Note: the PDK is modified. The flow below ran on IHP SG13G2 with a modified .lib file, in which the cells' delays, pin capacitances and power were randomly rescaled. The results are therefore not those of the original IHP SG13G2. The other PDK files (.lef, .gds, wire RC) are unchanged.

<file path="config.mk">
export PLATFORM = ihp-sg13g2
export DESIGN_NAME = sap_ureg
export DESIGN_NICKNAME = d
export VERILOG_FILES = /design/src/rtl/sap_pkg.sv /design/src/rtl/sap_ureg_next.sv /design/src/rtl/sap_ureg.sv
export SDC_FILE = /design/constraint.sdc
export NUM_CORES = 1
export LEC_CHECK = 0
export ABC_AREA = 1
export BUFFER_PORTS_ARGS = -buffer_cell sg13g2_buf_2
export CORE_UTILIZATION = 50
export CTS_CLUSTER_SIZE = 6
export DETAILED_ROUTE_END_ITERATION = 7
export LIB_FILES = /design/modified/sg13g2_stdcell_typ_1p20V_25C.lib
export PLACE_DENSITY = 0.7
export SLEW_MARGIN = 0
export SYNTH_ARGS = -nofsm -noshare
export SYNTH_HDL_FRONTEND = slang
export SYNTH_SLANG_ARGS = --single-unit
</file>
<file path="constraint.sdc">
create_clock -name clk -period 1.3 [get_ports clk]
set_clock_uncertainty 0.15 [all_clocks]
set_input_delay 0.065 -clock clk [delete_from_list [all_inputs] [get_ports clk]]
set_output_delay 0.065 -clock clk [all_outputs]
set_load 0.1 [all_outputs]
</file>
<file path="src/rtl/sap_pkg.sv">
// rtl/sap_pkg.sv - shared SAP mode encodings for the universal register
package sap_pkg;

  localparam int MODE_W = 3;

  localparam logic [MODE_W-1:0] MODE_LOAD = 3'b000;
  localparam logic [MODE_W-1:0] MODE_INC  = 3'b001;
  localparam logic [MODE_W-1:0] MODE_DEC  = 3'b010;
  localparam logic [MODE_W-1:0] MODE_SHL  = 3'b011;
  localparam logic [MODE_W-1:0] MODE_SHR  = 3'b100;
  localparam logic [MODE_W-1:0] MODE_ROL  = 3'b101;
  localparam logic [MODE_W-1:0] MODE_ROR  = 3'b110;
  localparam logic [MODE_W-1:0] MODE_HOLD = 3'b111;

endpackage

</file>
<file path="src/rtl/sap_ureg_next.sv">
// rtl/sap_ureg_next.sv - next value/carry for the universal register (SAP_UREG_SAT_EN selects saturating INC/DEC)
module sap_ureg_next
  import sap_pkg::*;
#(
  parameter int WIDTH = 8
) (
  input  logic [WIDTH-1:0]  out,
  input  logic              carry,
  input  logic [WIDTH-1:0]  in,
  input  logic              ser_in,
  input  logic [MODE_W-1:0] mode,
  output logic [WIDTH-1:0]  next_out,
  output logic              next_carry
);

  localparam logic [WIDTH:0] ONE = (WIDTH+1)'(1);

  logic [WIDTH:0] inc_sum;
  logic [WIDTH:0] dec_diff;

  // Extra top bit of the widened sum/difference is the carry/borrow.
  assign inc_sum  = {1'b0, out} + ONE;
  assign dec_diff = {1'b0, out} - ONE;

  // Per-mode next state; anything unrecognised (including X) holds.
  always_comb begin
    next_out   = out;
    next_carry = carry;
    case (mode)
      MODE_LOAD: begin
        next_out   = in;
        next_carry = 1'b0;
      end
      MODE_INC: begin
`ifdef SAP_UREG_SAT_EN
        next_out   = inc_sum[WIDTH] ? out : inc_sum[WIDTH-1:0];
`else
        next_out   = inc_sum[WIDTH-1:0];
`endif
        next_carry = inc_sum[WIDTH];
      end
      MODE_DEC: begin
`ifdef SAP_UREG_SAT_EN
        next_out   = dec_diff[WIDTH] ? out : dec_diff[WIDTH-1:0];
`else
        next_out   = dec_diff[WIDTH-1:0];
`endif
        next_carry = dec_diff[WIDTH];
      end
      MODE_SHL: begin
        next_out   = {out[WIDTH-2:0], ser_in};
        next_carry = out[WIDTH-1];
      end
      MODE_SHR: begin
        next_out   = {ser_in, out[WIDTH-1:1]};
        next_carry = out[0];
      end
      MODE_ROL: begin
        next_out   = {out[WIDTH-2:0], out[WIDTH-1]};
        next_carry = out[WIDTH-1];
      end
      MODE_ROR: begin
        next_out   = {out[0], out[WIDTH-1:1]};
        next_carry = out[0];
      end
      default: begin
        next_out   = out;
        next_carry = carry;
      end
    endcase
  end

endmodule

</file>
<file path="src/rtl/sap_ureg.sv">
// rtl/sap_ureg.sv - SAP universal register top (optional SAP_UREG_SAT_EN: saturating INC/DEC)
module sap_ureg
  import sap_pkg::*;
#(
  parameter int               WIDTH   = 8,
  parameter logic [WIDTH-1:0] RST_VAL = '0
) (
  input  logic              clk,
  input  logic              clr,
  input  logic [WIDTH-1:0]  in,
  input  logic              ser_in,
  input  logic [MODE_W-1:0] mode,
  input  logic              i_en,
  input  logic              o_en,
  output logic [WIDTH-1:0]  out,
  output logic [WIDTH-1:0]  bus_out,
  output logic              carry,
  output logic              zero
);

  localparam logic RST_ZERO = (RST_VAL == '0);

  logic [WIDTH-1:0] next_out;
  logic             next_carry;

  sap_ureg_next #(.WIDTH(WIDTH)) u_next (
    .out        (out),
    .carry      (carry),
    .in         (in),
    .ser_in     (ser_in),
    .mode       (mode),
    .next_out   (next_out),
    .next_carry (next_carry)
  );

  // State register: clr beats i_en, zero tracks the value being written.
  always_ff @(posedge clk) begin
    if (clr) begin
      out   <= RST_VAL;
      carry <= 1'b0;
      zero  <= RST_ZERO;
    end else if (!i_en) begin
      out   <= next_out;
      carry <= next_carry;
      zero  <= (next_out == '0);
    end
  end

  // Bus gate: drive contents only while o_en is low.
  always_comb begin
    bus_out = o_en ? '0 : out;
  end

endmodule
</file>
<file path="ihp-sg13g2_excerpts/config.mk">
# Excerpt of ihp-sg13g2/config.mk
# A value set with ?= is a default, which the design's own settings replace.
export DONT_USE_CELLS += \
sg13g2_lgcp_1 \
sg13g2_sighold \
sg13g2_slgcp_1 \
sg13g2_dfrbp_2
export CORE_MARGIN ?= 17.5
export PLACE_DENSITY ?= 0.65
export MIN_ROUTING_LAYER    ?= Metal2
export MAX_ROUTING_LAYER    ?= Metal5
</file>
<file path="ihp-sg13g2_excerpts/tech.lef">
# Excerpt of ihp-sg13g2/lef/sg13g2_tech.lef
LAYER Metal2
  TYPE ROUTING ;
  DIRECTION VERTICAL ;
  PITCH 0.48 ;
  WIDTH 0.20 ;
END Metal2
LAYER Metal3
  TYPE ROUTING ;
  DIRECTION HORIZONTAL ;
  PITCH 0.42 ;
  WIDTH 0.20 ;
END Metal3
LAYER Metal4
  TYPE ROUTING ;
  DIRECTION VERTICAL ;
  PITCH 0.48 ;
  WIDTH 0.20 ;
END Metal4
LAYER Metal5
  TYPE ROUTING ;
  DIRECTION HORIZONTAL ;
  PITCH 0.42 ;
  WIDTH 0.20 ;
END Metal5
# Excerpt of ihp-sg13g2/lef/sg13g2_stdcell.lef
SITE CoreSite
  CLASS CORE ;
  SIZE 0.48 BY 3.78 ;
END CoreSite
</file>
<file path="ihp-sg13g2_excerpts/setRC.tcl">
# Excerpt of ihp-sg13g2/setRC.tcl
# kohm/um and pF/um, for estimates until the routed wires are extracted.
set_layer_rc -layer Metal2 -resistance 2.53519E-03 -capacitance 1.69121E-04
set_layer_rc -layer Metal3 -resistance 1.54329E-03 -capacitance 1.82832E-04
set_layer_rc -layer Metal4 -resistance 6.31424E-04 -capacitance 1.66454E-04
set_layer_rc -layer Metal5 -resistance 6.84051E-04 -capacitance 8.57431E-05
set_wire_rc -signal -resistance 2.07259E-03 -capacitance 1.73072E-04
set_wire_rc -clock -resistance 2.48603E-03 -capacitance 1.44812E-04
</file>
<file path="ihp-sg13g2_excerpts/modified/cells.lib">
/* modified .lib: these are not the original PDK's values */
/* An excerpt, not the whole library; the values are the modified ones that the flow read. Cells:
   for some kinds of gate, the type with the most total area after synthesis of the first run. It
   also covers part of the worst setup path after synthesis of the first run. Some of that path's
   arcs have their delay table, with only the index points near the path's slews and loads. The
   other tables are samples, cut to their first index points. Other cells, attributes and tables are
   omitted. */
/* /design/modified/sg13g2_stdcell_typ_1p20V_25C.lib (modified) */
library (sg13g2_stdcell_typ_1p20V_25C) {
  delay_model : table_lookup;
  capacitive_load_unit (1,pf);
  leakage_power_unit : "1pW";
  time_unit : "1ns";
  voltage_unit : "1V";
  input_threshold_pct_fall : 50;
  input_threshold_pct_rise : 50;
  nom_voltage : 1.2;
  output_threshold_pct_fall : 50;
  output_threshold_pct_rise : 50;
  slew_lower_threshold_pct_fall : 20;
  slew_lower_threshold_pct_rise : 20;
  slew_upper_threshold_pct_fall : 80;
  slew_upper_threshold_pct_rise : 80;
  power_lut_template (POWER_7x7ds1) {
    variable_1 : input_transition_time;
    variable_2 : total_output_net_capacitance;
  }
  lu_table_template (TIMING_DELAY_7x7ds1) {
    variable_1 : input_net_transition;
    variable_2 : total_output_net_capacitance;
  }
  power_lut_template (passive_POWER_7x1ds1) {
    variable_1 : input_transition_time;
  }
  cell (sg13g2_a21o_1) {
    area : 12.7008;
    cell_leakage_power : 102.892;
    pin (X) {
      direction : "output";
      function : "((A1*A2)+B1)";
      timing () {
        related_pin : "A1";
        timing_sense : positive_unate;
        timing_type : combinational;
        cell_rise (TIMING_DELAY_7x7ds1) {
          index_1 ("0.0186, 0.0966, 0.174");
          index_2 ("0.001, 0.0234");
          values ( \
            "0.0743072, 0.139343", \
            "0.107312, 0.172462", \
            "0.130702, 0.196886" \
          );
        }
      }
    }
    pin (A1) {
      direction : "input";
      capacitance : 0.00331545;
    }
    pin (A2) {
      direction : "input";
      capacitance : 0.00342495;
    }
    pin (B1) {
      direction : "input";
      capacitance : 0.00321059;
    }
  }
  cell (sg13g2_buf_8) {
    area : 23.5872;
    cell_leakage_power : 450.249;
    pin (X) {
      direction : "output";
      function : "A";
      timing () {
        related_pin : "A";
        timing_sense : positive_unate;
        timing_type : combinational;
        cell_rise (TIMING_DELAY_7x7ds1) {
          index_1 ("0.174, 0.3294");
          index_2 ("0.001, 0.1872");
          values ( \
            "0.112362, 0.184543", \
            "0.146152, 0.222573" \
          );
        }
      }
    }
    pin (A) {
      direction : "input";
      capacitance : 0.00745223;
    }
  }
  cell (sg13g2_dfrbpq_1) {
    area : 48.9888;
    cell_leakage_power : 285.889;
    pin (Q) {
      direction : "output";
      function : "IQ";
      timing () {
        related_pin : "CLK";
        timing_sense : non_unate;
        timing_type : rising_edge;
        cell_rise (TIMING_DELAY_7x7ds1) {
          index_1 ("0.0186, 0.0966");
          index_2 ("0.0648, 0.108, 0.18");
          values ( \
            "0.218882, 0.296585, 0.42605", \
            "0.24352, 0.321274, 0.450821" \
          );
        }
      }
    }
    pin (CLK) {
      direction : "input";
      capacitance : 0.00324053;
      internal_power () {
        rise_power (passive_POWER_7x1ds1) {
          index_1 ("0.0186, 0.0966, 0.174");
          values ( \
            "0.0119305, 0.0115133, 0.0115419" \
          );
        }
      }
    }
    pin (D) {
      direction : "input";
      capacitance : 0.00166096;
    }
    pin (RESET_B) {
      direction : "input";
      capacitance : 0.00595139;
    }
    ff (IQ,IQN) {
      clear : "RESET_B'";
      clocked_on : "CLK";
      next_state : "D";
    }
  }
  cell (sg13g2_inv_1) {
    area : 5.4432;
    cell_leakage_power : 45.3623;
    pin (Y) {
      direction : "output";
      function : "!(A)";
      internal_power () {
        related_pin : "A";
        rise_power (POWER_7x7ds1) {
          index_1 ("0.0186, 0.0966");
          index_2 ("0.001, 0.0234");
          values ( \
            "0.00136653, 0.00175728", \
            "0.00136613, 0.00153977" \
          );
        }
      }
    }
    pin (A) {
      direction : "input";
      capacitance : 0.0031542;
    }
  }
  cell (sg13g2_inv_2) {
    area : 7.2576;
    pin (Y) {
      direction : "output";
      function : "!(A)";
      timing () {
        related_pin : "A";
        timing_sense : negative_unate;
        timing_type : combinational;
        cell_rise (TIMING_DELAY_7x7ds1) {
          index_1 ("0.0186, 0.0966");
          index_2 ("0.001, 0.0468, 0.078");
          values ( \
            "0.0128749, 0.0606975, 0.0918353", \
            "0.0242377, 0.0912355, 0.123622" \
          );
        }
      }
    }
    pin (A) {
      direction : "input";
      capacitance : 0.00624237;
    }
  }
  cell (sg13g2_nand2_1) {
    area : 7.2576;
    cell_leakage_power : 48.7474;
    pin (Y) {
      direction : "output";
      function : "!(A*B)";
      timing () {
        related_pin : "A";
        timing_sense : negative_unate;
        timing_type : combinational;
        cell_rise (TIMING_DELAY_7x7ds1) {
          index_1 ("0.0186, 0.0966, 0.174");
          index_2 ("0.001, 0.0234");
          values ( \
            "0.0118134, 0.0451674", \
            "0.0227269, 0.0673468", \
            "0.0281732, 0.0849202" \
          );
        }
      }
      internal_power () {
        related_pin : "B";
        rise_power (POWER_7x7ds1) {
          index_1 ("0.0186, 0.0966");
          index_2 ("0.001, 0.0234, 0.039");
          values ( \
            "0.00320331, 0.00344559, 0.00340506", \
            "0.00295279, 0.00322205, 0.00323058" \
          );
        }
      }
    }
    pin (A) {
      direction : "input";
      capacitance : 0.00346312;
    }
    pin (B) {
      direction : "input";
      capacitance : 0.00357374;
    }
  }
  cell (sg13g2_nand2_2) {
    area : 10.8864;
    pin (Y) {
      direction : "output";
      function : "!(A*B)";
      timing () {
        related_pin : "A";
        timing_sense : negative_unate;
        timing_type : combinational;
        cell_fall (TIMING_DELAY_7x7ds1) {
          index_1 ("0.0186, 0.0966");
          index_2 ("0.001, 0.0468");
          values ( \
            "0.0144347, 0.0668132", \
            "0.0253054, 0.0883402" \
          );
        }
      }
    }
    pin (A) {
      direction : "input";
      capacitance : 0.00670994;
    }
    pin (B) {
      direction : "input";
      capacitance : 0.00685576;
    }
  }
  cell (sg13g2_nand3_1) {
    area : 9.072;
    pin (Y) {
      direction : "output";
      function : "!(A*B*C)";
      timing () {
        related_pin : "A";
        timing_sense : negative_unate;
        timing_type : combinational;
        cell_rise (TIMING_DELAY_7x7ds1) {
          index_1 ("0.0186, 0.0966, 0.174");
          index_2 ("0.001, 0.0234");
          values ( \
            "0.0133217, 0.0464813", \
            "0.025633, 0.0688314", \
            "0.0317421, 0.086592" \
          );
        }
      }
    }
    pin (A) {
      direction : "input";
      capacitance : 0.00345572;
    }
    pin (B) {
      direction : "input";
      capacitance : 0.00361139;
    }
    pin (C) {
      direction : "input";
      capacitance : 0.003575;
    }
  }
  cell (sg13g2_nand4_1) {
    area : 10.8864;
    pin (Y) {
      direction : "output";
      function : "!(A*B*C*D)";
      timing () {
        related_pin : "A";
        timing_sense : negative_unate;
        timing_type : combinational;
        cell_fall (TIMING_DELAY_7x7ds1) {
          index_1 ("0.0186, 0.0966");
          index_2 ("0.001, 0.0234");
          values ( \
            "0.0297139, 0.122829", \
            "0.0433076, 0.140141" \
          );
        }
      }
    }
    pin (A) {
      direction : "input";
      capacitance : 0.00344524;
    }
    pin (B) {
      direction : "input";
      capacitance : 0.00361241;
    }
    pin (C) {
      direction : "input";
      capacitance : 0.00363488;
    }
    pin (D) {
      direction : "input";
      capacitance : 0.00359921;
    }
  }
  cell (sg13g2_o21ai_1) {
    area : 9.072;
    cell_leakage_power : 67.1192;
    pin (Y) {
      direction : "output";
      function : "!((A1+A2)*B1)";
      timing () {
        related_pin : "A1";
        timing_sense : negative_unate;
        timing_type : combinational;
        cell_rise (TIMING_DELAY_7x7ds1) {
          index_1 ("0.0186, 0.0966");
          index_2 ("0.001, 0.0234, 0.039");
          values ( \
            "0.0501311, 0.16772, 0.248238", \
            "0.0715112, 0.192024, 0.272754" \
          );
        }
      }
    }
    pin (A1) {
      direction : "input";
      capacitance : 0.00394471;
    }
    pin (A2) {
      direction : "input";
      capacitance : 0.0039085;
    }
    pin (B1) {
      direction : "input";
      capacitance : 0.00375527;
    }
  }
  cell (sg13g2_tiehi) {
    area : 7.2576;
    cell_leakage_power : 33.6783;
    pin (L_HI) {
      direction : "output";
      function : "1";
    }
  }
}
</file>
(results with the modified .lib)
Use of the excerpt's cells after synthesis of the first run
Cells by type
  nand2_1: number 80, total area 580.6 µm²
  dfrbpq_1: number 10, total area 489.9 µm²
  nand3_1: number 33, total area 299.4 µm²
  inv_1: number 51, total area 277.6 µm²
  buf_8: number 7, total area 165.1 µm²
  nand4_1: number 13, total area 141.5 µm²
  inv_2: number 15, total area 108.9 µm²
  o21ai_1: number 9, total area 81.6 µm²
  a21o_1: number 6, total area 76.2 µm²
  nand2_2: number 5, total area 54.4 µm²
  tiehi: number 1, total area 7.3 µm²
  other types (7): number 19, total area 219.5 µm²
  all cells: number 249, total area 2502.1 µm²

Slew, load and delay along the worst setup path after synthesis of the first run
Ideal clock, no wire load.
Start of the path
  path type: register to register
  clock arrival at the launching flip-flop: 0.0000 ns
Arcs
  dfrbpq_1: pins CLK->Q, edges rise->rise, slew at the input 0.0000 ns, load 0.1076 pF, arc delay 0.2899 ns
  buf_8: pins A->X, edges rise->rise, slew at the input 0.2864 ns, load 0.0325 pF, arc delay 0.1495 ns
  nand3_1: pins B->Y, edges rise->fall, slew at the input 0.0394 ns, load 0.0132 pF, arc delay 0.0705 ns
  inv_2: pins A->Y, edges fall->rise, slew at the input 0.0814 ns, load 0.0107 pF, arc delay 0.0354 ns
  nand4_1: pins A->Y, edges rise->fall, slew at the input 0.0290 ns, load 0.0130 pF, arc delay 0.0818 ns
  inv_2: pins A->Y, edges fall->rise, slew at the input 0.0925 ns, load 0.0068 pF, arc delay 0.0320 ns
  nand2_2: pins A->Y, edges rise->fall, slew at the input 0.0253 ns, load 0.0130 pF, arc delay 0.0293 ns
  inv_2: pins A->Y, edges fall->rise, slew at the input 0.0268 ns, load 0.0103 pF, arc delay 0.0242 ns
  nand2_2: pins A->Y, edges rise->fall, slew at the input 0.0214 ns, load 0.0034 pF, arc delay 0.0176 ns
  nand3_1: pins A->Y, edges fall->rise, slew at the input 0.0130 ns, load 0.0037 pF, arc delay 0.0164 ns
  nand3_1: pins C->Y, edges rise->fall, slew at the input 0.0180 ns, load 0.0061 pF, arc delay 0.0457 ns
  inv_2: pins A->Y, edges fall->rise, slew at the input 0.0386 ns, load 0.0106 pF, arc delay 0.0268 ns
  nand3_1: pins B->Y, edges rise->fall, slew at the input 0.0233 ns, load 0.0034 pF, arc delay 0.0362 ns
  nand2_1: pins A->Y, edges fall->rise, slew at the input 0.0278 ns, load 0.0016 pF, arc delay 0.0141 ns
At the end point
  data arrival time: 0.8694 ns
  data required time: 1.0770 ns
  path slack: 0.2076 ns

(results with the modified .lib)
==> results of run 1 <==
cells in the mapped netlist:
library cell,instances,area (µm²)
nand4_1,13,142
buf_1,1,7.26
buf_4,2,29.0
inv_1,51,278
nand2b_2,2,29.0
dfrbpq_1,10,490
inv_2,15,109
nand3b_1,7,88.9
nand2_2,5,54.4
inv_4,1,10.9
a21o_1,6,76.2
o21ai_1,9,81.6
nand2b_1,5,45.4
nand3_1,33,299
buf_8,7,165
tiehi,1,7.26
buf_2,1,9.07
nand2_1,80,581
flip-flops by register name (all words and copies together), names as in the netlist:
signal  count
carry       1
out         8
zero        1
power by group:
| group | internal (µW) | switching [µW] |
|---|---|---|
| Clock | 126 | 71.9 |
| Sequential | 477 | 24.2 |
| Combinational | 166 | 281 |
| Total | 769 | 377 |
what timing repair did:
item                                    in CTS  in global routing
hold buffers                                 5                  0
setup buffers                                0                  0
endpoints found under the setup margin       0                  1
endpoints found under the hold margin        6                  0
resized for setup                            0                  1
metrics by stage:
stage,worst slack [ns],cell area (µm²),utilization [%]
3_5_place_dp,0.315,2720,57.1
5_1_grt,0.00527,2850,59.7
6_report,0.0946,2850,59.7
2_1_floorplan,0.208,2570,-
3_3_place_gp,0.305,2720,57.1
4_1_cts,0.0767,2850,59.7
kinds of logic after synthesis:
logic type,Yosys count
simple gates,145
buf+inv,78
compound gates,15
flops,10
other cells,1
layout make-up:
cell class | instances | area [µm²]
fillers | 307 | 1920
multi-input cells | 160 | 1400
flip-flops and latches | 10 | 492
repair buffers | 47 | 446
inverters | 67 | 397
tie cells | 10 | 72.6
clock buffers | 3 | 43.5
final timing paths:
path	start	depth (start not counted)	endpoint	slack, ns
max	out[0]$_SDFFE_PP0N_	12	out[6]$_SDFFE_PP0N_	0.09
max reg2reg	out[0]$_SDFFE_PP0N_	12	out[6]$_SDFFE_PP0N_	0.09
min reg2reg	carry$_SDFFE_PP0P_	3	carry$_SDFFE_PP0P_	0.10
min	in[2]	7	out[2]$_SDFFE_PP0N_	0.004
per-layer routing:
layer	routed length (µm)	global-route usage [%]	vias to the layer above	share of wire, %
Metal5	0	0	-	0
Metal4	76	0	0	1.5
Metal3	2150	10.4	22	42
Metal2	2960	18.3	663	57
Metal1	-	-	853	-
worst max-delay path: stages, from the launching register on:
cell,delay (ns)
dfrbpq_1,0.16
inv_2,0.04
nand3_1,0.07
inv_2,0.06
nand3_1,0.06
inv_1,0.05
nand2_2,0.03
nand2_1,0.02
nand3_1,0.06
nand3_1,0.03
nand3_1,0.03
dlygate4sd3_1,0.36
inv_1,0.02
==> results by group, run 1 <==
STA
  • RSZ-0062 raised after global routing: no
  • Max Slew Vio Count: 0
  • Fin Hold WS: approximately 0.0035 ns
  • Max_slew headroom: between 90% and 100%
  • Final hold violations: 0
  • Max-fanout violation count: 0
  • Minimum clock period: approximately 1.2 ns
  • Fmax: just over 800 MHz
  • Period utilisation layout: between 90% and 100%
  • Setup TNS: 0 ns
  • Setup-failing EPs final: 0
  • Worst slew pin tran: approximately 0.2 ns

Floorplanning
  • Die width: roughly 110 µm
  • FP Rows: 18
  • Core area: around 4800 µm²
  • Tap Count: 0
  • Die Area: around 11,000 µm²
  • Die Height: ~110 µm
  • # IOs: 34
  • Initial Util: a little over half

Synth
  • Seq/Total Area, Yosys: 19.6%
  • Cell count after synthesis: approximately 250
  • Compound-Gate Fraction of Synth Area: around 6.3%
  • Post-synthesis cell area: between 2000 and 3000 µm²
  • Simple-Gate Fraction of Synth Area: 49.5%
  • Largest family of logic cells by synthesized area: simple AND/OR/NAND/NOR gates
  • XOR/XNOR Fraction of Synth Area: 0%
  • Mean Syn Cell Area: between 10 and 15 µm²
  • Yosys warns: 1
  • Seq cells post-synth: 10
  • Distinct cells, synth: 18
  • Post-synthesis mux area share: 0%

Final layout
  • Most frequent cells in the layout: nand2_1 (80), inv_1 (51), nand3_1 (33), buf_2 (33), inv_2 (15)
  • Layout cell share with drive strength beyond 1: about a fifth
  • Ant. Diodes: 0
  • Most common cell after layout, fill and taps aside: nand2_1
  • Nets: between 300 and 400
  • Layout area overhead: 13.9%
  • Layout Cells excl Fill: 297

Global route
  • Vias in the first global route: about 1,500
  • Largest net degree at the start of global routing: 9
  • Gr usage total: 6.94%
  • Initial antenna violation count: 0
  • First-pass GRT wire length: between 8000 and 9000 µm
  • Total gr overflow: 0

Route
  • Length of the first detailed-routing pass in iterations: 4
  • Routed length per instance: 17.5 µm
  • Residual DRC count: 0
  • Routed Antenna Nets: 0
  • DR iter-0 viols: 48
  • Vias: roughly 1,500
  • Vias per inst: 5.18
  • Post-Route WL: between 5000 and 6000 µm

Critical path
  • Max FO, Critical Path: 8
  • Worst setup EP type: flip-flop
  • Setup CP Type: flip-flop to flip-flop
  • Critical path arrival: ~1.1 ns
  • Critical path required time: around 1.2 ns
  • CP Launch Type: flip-flop

Power
  • Power Total: around 1100 µW
  • Pwr per Cell Area: approximately 400 nW/µm²
  • Worst VDD drop: between 4 and 5 mV
  • P_leak: roughly 0.076 µW

Clock network
  • Htree depth: 1
  • Clock tree from TritonCTS: built
  • Clock Latency Late Sink: between 0.15 and 0.2 ns
  • Clock transition at the registers of the reported paths: approximately 0.04 ns
  • Clock Tree Buf Depth: 2
  • CTS Sinks: 10
  • Root buffer cell: buf_4
  • Number of CTS-inserted buffers: 3

Run
  • Max-cap viol count: 0

Status
  • Outcome: finished, final reports clean

Min path
  • Worst Hold Class: input pin to flip-flop

Placed design
  • Routability cong.: approximately 0.47
  • PortBufs: 33
  • Final HPWL DP: around 4200 µm
  • DP Cell Count: 289
(Power assumes the default switching activity.)
==> run 2, diff against run 1 <==
Settings changed: CORE_UTILIZATION 50 to 30, PLACE_DENSITY 0.7 to 0.45, TNS_END_PERCENT from default to 5.
(results with the modified .lib)
==> results by group, run 2 (synthesis results as in run 1) <==
Critical path
  • Crit path launch: out[1]$_SDFFE_PP0N_ (was out[0]$_SDFFE_PP0N_)
  • Crit-path max cell delay: 0.36 ns (about the same)
  • Worst setup EP type: flip-flop (unchanged)
  • Setup CP Type: flip-flop to flip-flop (unchanged)
  • Critical path arrival: 1.15 ns (was 1.14 ns)
  • Critical path required time: 1.23 ns (was 1.24 ns)
  • Max FO, Critical Path: 6 (was 8)
  • CP Cell Sequence: buf_8 -> inv_2 -> nand3_1 -> inv_2 -> nand3_1 -> inv_1 -> nand2_2 -> nand2_1 -> nand3_1 -> nand3_1 -> nand3_1 -> dlygate4sd3_1 -> inv_1 (was inv_2 -> nand3_1 -> inv_2 -> nand3_1 -> inv_1 -> nand2_2 -> nand2_1 -> nand3_1 -> nand3_1 -> nand3_1 -> dlygate4sd3_1 -> inv_1)
  • Worst reg2reg startpoint: out[1]$_SDFFE_PP0N_ (was out[0]$_SDFFE_PP0N_)
  • Crit-path slowest cell: dlygate4sd3_1 (unchanged)
  • CP Launch Type: flip-flop (unchanged)
  • Top cell by count, worst path: nand3_1 (unchanged)

Floorplanning
  • # IOs: 34 (unchanged)
  • FP Rows: 23 (was 18)
  • Initial Util: 31.7% (was 52.5%)
  • Die Area: 16,000 µm² (was 11,200 µm²)
  • Die Height: 126 µm (was 106 µm)
  • Tap Count: 0 (unchanged)
  • Core area: 7890 µm² (was 4770 µm²)
  • Die width: 126 µm (was 106 µm)

Clock network
  • Root buffer cell: buf_4 (unchanged)
  • Clock tree from TritonCTS: built (unchanged)
  • CTS Sinks: 10 (unchanged)
  • Number of CTS-inserted buffers: 3 (unchanged)
  • Htree depth: 1 (unchanged)
  • Clock transition at the registers of the reported paths: 0.04 ns (about the same)
  • Clock Latency Late Sink: 0.16 ns (about the same)
  • Clock Tree Buf Depth: 2 (unchanged)

Route
  • Length of the first detailed-routing pass in iterations: 4 (unchanged)
  • Metal3 wire len: 2520 µm (was 2150 µm)
  • Post-Route WL: 5860 µm (was 5190 µm)
  • DR iter-0 viols: 73 (was 48)
  • Routed Antenna Nets: 0 (unchanged)
  • Residual DRC count: 0 (unchanged)
  • Vias: 1,475 (was 1,538)
  • Metal2 WL: 3270 µm (was 2960 µm)
  • Routed length per instance: 19.7 µm (was 17.5 µm)
  • Metal4 wire length: 68 µm (was 76 µm)
  • Vias per inst: 4.97 (was 5.18)

Final layout
  • Top flop regs: out (8), carry (1), zero (1) (unchanged)
  • Ant. Diodes: 0 (unchanged)
  • Layout area overhead: 14.6% (was 13.9%)
  • Layout cell share with drive strength beyond 1: 21.2% (was 20.2%)
  • Finished layout cell area: 2870 µm² (was 2850 µm²)
  • Seq. cell area: 495 µm² (was 492 µm²)
  • Multi-input gate area: 1400 µm² (unchanged)
  • Most common cell after layout, fill and taps aside: nand2_1 (unchanged)
  • Filler Cells Inserted: 585 (was 307)
  • Biggest register: out (unchanged)
  • Max FFs per register: 8 (unchanged)
  • Nets: 315 (unchanged)
  • Most frequent cells in the layout: nand2_1 (80), inv_1 (51), nand3_1 (33), buf_2 (33), inv_2 (15) (unchanged)

Power
  • Seq pwr share: 43.8% (was 43.7%)
  • Internal power: 776 µW (was 769 µW)
  • Clock share of power: 17.0% (was 17.3%)
  • NetSw: 379 µW (was 377 µW)
  • P_leak: 0.184 µW (was 0.0756 µW)
  • Switching share of power: 32.8% (was 32.9%)
  • Share of total power in combinational logic: 39.1% (was 39.0%)
  • Worst VDD drop: 3.13 mV (was 4.49 mV)
  • Pwr per Cell Area: 403 nW/µm² (was 402 nW/µm²)

STA
  • Minimum clock period: 1.22 ns (was 1.21 ns)
  • Fmax: 821 MHz (was 830 MHz)
  • Max_slew headroom: 91.7% (was 91.8%)
  • Max Slew Vio Count: 0 (unchanged)
  • Setup-failing EPs final: 0 (unchanged)
  • Max-fanout violation count: 0 (unchanged)
  • Setup TNS: 0 ns (unchanged)
  • Final WS setup: 0.0820 ns (was 0.0946 ns)
  • Worst slew pin tran: 0.208 ns (was 0.206 ns)
  • Period utilisation layout: 93.7% (was 92.7%)
  • RSZ-0062 raised after global routing: no (unchanged)
  • Final hold violations: 0 (unchanged)

Min path
  • Min-delay src: in[2] (unchanged)
  • Worst Hold Class: input pin to flip-flop (unchanged)

Placed design
  • Area after DPL: 2710 µm² (was 2720 µm²)
  • Final HPWL DP: 4740 µm (was 4220 µm)
  • Routability cong.: 0.455 (was 0.472)
  • PortBufs: 33 (unchanged)
  • Worst slack at placement: 0.299 ns (was 0.315 ns)

Run
  • Max-cap viol count: 0 (unchanged)

Global route
  • Largest net degree at the start of global routing: 9 (unchanged)
  • Initial antenna violation count: 0 (unchanged)
  • Vias in the first global route: 1,473 (was 1,502)
  • Gr usage total: 5.04% (was 6.94%)
  • Total gr overflow: 0 (unchanged)
  • First-pass GRT wire length: 9060 µm (was 8870 µm)

Status
  • Outcome: finished, final reports clean (unchanged)
run 2: path summary, 6_finish.rpt:
check                         to  slack (ns)  cells past startpoint
max          out[6]$_SDFFE_PP0N_        0.08                     13
min          out[2]$_SDFFE_PP0N_       0.007                      7
max reg2reg  out[6]$_SDFFE_PP0N_        0.08                     13
min reg2reg   carry$_SDFFE_PP0P_        0.09                      3
run 2: power by group through the flow:
| stage | clock (µW) | sequential (µW) | combinational [µW] |
|---|---|---|---|
| after floorplan | 0 | 568 | 308 |
| after global placement | 0 | 510 | 436 |
| after global routing | 214 | 510 | 490 |
| final | 197 | 506 | 452 |
| after CTS | 204 | 504 | 448 |
| after detailed placement | 0 | 509 | 432 |
run 2: per-layer routing:
layer	global-route usage, %	share of wire (%)
Metal4	0	1.2
Metal3	8.13	43
Metal2	12.6	56
Metal5	0	0
run 2: worst max-delay path, delay by kind of cell (launching register included):
kind	cells	cell delay, ns
flip-flops	1	0.14
AND/OR/NAND/NOR	7	0.28
buffers and inverters	6	0.58
run 2: area by class of cell:
type                    count  share of cell area, %
clock buffers               3                   1.52
inverters                  67                   13.9
multi-input cells         160                   48.7
flip-flops and latches     10                   17.3
tie cells                  10                   2.53
repair buffers             47                   16.1
run 2: metrics by stage:
stage,hold slack [ns],utilization (%),total power (µW),std cells
3_3_place_gp,0.0843,34.4,945,288
3_5_place_dp,0.0863,34.4,942,288
4_1_cts,0.00553,36.0,1160,296
6_report,0.00668,36.4,1150,297
5_1_grt,0.0253,36.4,1210,297
2_1_floorplan,-0.00846,-,876,258
run 2: what timing repair did:
item	in CTS	in global routing
endpoints found under the setup margin	0	1
setup buffers	0	1
hold buffers	5	0
gates resized for setup	0	5
hold endpoints to repair	7	0
==> run 3, diff against run 2 <==
==> constraint.sdc (replaced) <==
create_clock -name clk -period 1.2 [get_ports clk]
set_clock_uncertainty 0.15 [all_clocks]
set_input_delay 0.06 -clock clk [delete_from_list [all_inputs] [get_ports clk]]
set_output_delay 0.06 -clock clk [all_outputs]
set_load 0.05 [all_outputs]
(results with the modified .lib)
==> results by group, run 3 (synthesis results as in run 1) <==
Status
  • Outcome: finished, final reports clean (unchanged)

Global route
  • Vias in the first global route: 1,513 (was 1,473)
  • Gr usage total: 5.32% (was 5.04%)
  • Total gr overflow: 0 (unchanged)
  • Initial antenna violation count: 0 (unchanged)
  • First-pass GRT wire length: 9370 µm (was 9060 µm)
  • Largest net degree at the start of global routing: 9 (unchanged)

STA
  • RSZ-0062 raised after global routing: no (unchanged)
  • Final WS setup: 0.172 ns (was 0.0820 ns)
  • Fmax: between 900 and 1000 MHz
  • Period utilisation layout: 85.7%
  • Max_slew headroom: 92.8% (was 91.7%)
  • Minimum clock period: around 1.0 ns
  • Final hold violations: 0 (unchanged)
  • Max-fanout violation count: 0 (unchanged)
  • Setup-failing EPs final: 0 (unchanged)
  • Setup TNS: 0 ns (unchanged)
  • Max Slew Vio Count: 0 (unchanged)
  • Worst slew pin tran: 0.180 ns (was 0.208 ns)

Power
  • Clock share of power: 18.6% (was 17.0%)
  • Share of total power in combinational logic: 35.1% (was 39.1%)
  • Seq pwr share: 46.3% (was 43.8%)
  • P_leak: 0.186 µW (was 0.184 µW)
  • Internal power: 829 µW (was 776 µW)
  • Pwr per Cell Area: 418 nW/µm² (was 403 nW/µm²)
  • Worst VDD drop: 3.56 mV (was 3.13 mV)
  • Switching share of power: 29.8% (was 32.8%)
  • NetSw: 351 µW (was 379 µW)
  • Power Total: 1180 µW (was 1150 µW)

Final layout
  • Layout cell share with drive strength beyond 1: 20.3% (was 21.2%)
  • Biggest register: out (unchanged)
  • Most frequent cells in the layout: nand2_1 (80), inv_1 (51), buf_2 (34) (was nand2_1 (80), inv_1 (51), nand3_1 (33), buf_2 (33), inv_2 (15))
  • Core Util, Final: 35.8% (was 36.4%)
  • Top flop regs: out (8), carry (1), zero (1) (unchanged)
  • Layout area overhead: 12.9% (was 14.6%)
  • Ant. Diodes: 0 (unchanged)
  • Nets: 313 (was 315)
  • Most common cell after layout, fill and taps aside: nand2_1 (unchanged)
  • Max FFs per register: 8 (unchanged)
  • Finished layout cell area: 2830 µm² (was 2870 µm²)

Route
  • DR iter-0 viols: 70 (was 73)
  • Length of the first detailed-routing pass in iterations: 4 (unchanged)
  • Residual DRC count: 0 (unchanged)
  • Routed Antenna Nets: 0 (unchanged)
  • Post-Route WL: 5900 µm (was 5860 µm)
  • Vias per inst: 5.02 (was 4.97)
  • Routed length per instance: 20.0 µm (was 19.7 µm)
  • Vias: 1,480 (was 1,475)

Placed design
  • Worst slack at placement: 0.215 ns (was 0.299 ns)
  • Routability cong.: 0.457 (was 0.455)
  • Final HPWL DP: 4850 µm (was 4740 µm)
  • Area after DPL: 2720 µm² (was 2710 µm²)
  • PortBufs: 33 (unchanged)

Clock network
  • Post-CTS Hold Buffers: 4 (was 5)
  • Clock tree from TritonCTS: built (unchanged)
  • Root buffer cell: buf_4 (unchanged)
  • Clock Latency Late Sink: 0.16 ns (about the same)
  • Number of CTS-inserted buffers: 3 (unchanged)
  • Setup bufs post-CTS: 0 (unchanged)
  • CTS Sinks: 10 (unchanged)
  • Post-CTS sizing: 0 (unchanged)
  • Clock transition at the registers of the reported paths: 0.04 ns (about the same)
  • Htree depth: 1 (unchanged)
  • Clock Tree Buf Depth: 2 (unchanged)

Critical path
  • Setup CP Type: input pin to flip-flop (was flip-flop to flip-flop)
  • CP Launch Type: input pin (was flip-flop)
  • Max FO, Critical Path: 8 (was 6)
  • Critical path required time: 1.14 ns (was 1.23 ns)
  • Worst setup EP type: flip-flop (unchanged)
  • Critical path arrival: 0.97 ns (was 1.15 ns)

Floorplanning
  • Initial Util: 31.7% (unchanged)
  • Core area: 7890 µm² (unchanged)
  • Die Area: 16,000 µm² (unchanged)
  • # IOs: 34 (unchanged)
  • Die width: 126 µm (unchanged)
  • Tap Count: 0 (unchanged)
  • FP Rows: 23 (unchanged)
  • Die Height: 126 µm (unchanged)

Run
  • Max-cap viol count: 0 (unchanged)

Min path
  • Worst Hold Class: input pin to flip-flop (unchanged)
## run 3: cell count changes in the layout (fill, tap and decap cells not counted)
cell,change
buf_1,-1
buf_2,+1
buf_8,-1
dfrbpq_1,+3
dfrbpq_2,-3
dlygate4sd3_1,-1
## run 3: worst max-delay path: stages
cell,delay (ns)
dlygate4sd3_1,0.34
buf_2,0.10
inv_1,0.12
buf_2,0.17
o21ai_1,0.06
a21o_1,0.10
inv_1,0.02
## run 3: area by class of cell
type,instances,area [µm²]
multi-input cells,160,1400
flip-flops and latches,10,490
clock buffers,3,43.5
repair buffers,45,425
fillers,584,5060
inverters,67,397
tie cells,10,72.6
## run 3: worst paths after layout
path	start	endpoint	slack (ns)	depth (start not counted)
worst min register to register	carry$_SDFFE_PP0P_	carry$_SDFFE_PP0P_	0.10	3
worst min-delay path	in[7]	zero$_SDFFE_PP1N_	0.005	9
worst max-delay path	i_en	out[3]$_SDFFE_PP0N_	0.17	7
worst max register to register	out[1]$_SDFFE_PP0N_	zero$_SDFFE_PP1N_	0.28	15
## run 3: power groups by stage
stage / Combinational [µW] / Sequential [µW] / Clock [µW]
after floorplan: 312 / 571 / 0
after global placement: 409 / 552 / 0
after detailed placement: 405 / 552 / 0
after CTS: 417 / 547 / 223
after global routing: 456 / 550 / 239
final: 414 / 546 / 220
## run 3: metal layers
| layer | global-route usage (%) | up-vias | routed length [µm] | share of wire, % |
|---|---|---|---|---|
| Metal4 | 0 | 0 | 40 | 0.68 |
| Metal5 | 0 | - | 0 | 0 |
| Metal1 | - | 848 | - | - |
| Metal2 | 14.1 | 628 | 3410 | 58 |
| Metal3 | 7.95 | 4 | 2450 | 42 |
## run 3: per-stage QoR
| stage | std cells | hold slack (ns) |
|---|---|---|
| 6_report | 295 | 0.00456 |
| 4_1_cts | 295 | 0.00409 |
| 5_1_grt | 295 | 0.0190 |
| 3_5_place_dp | 288 | 0.0484 |
| 3_3_place_gp | 288 | 0.0490 |
| 2_1_floorplan | 258 | -0.0135 |
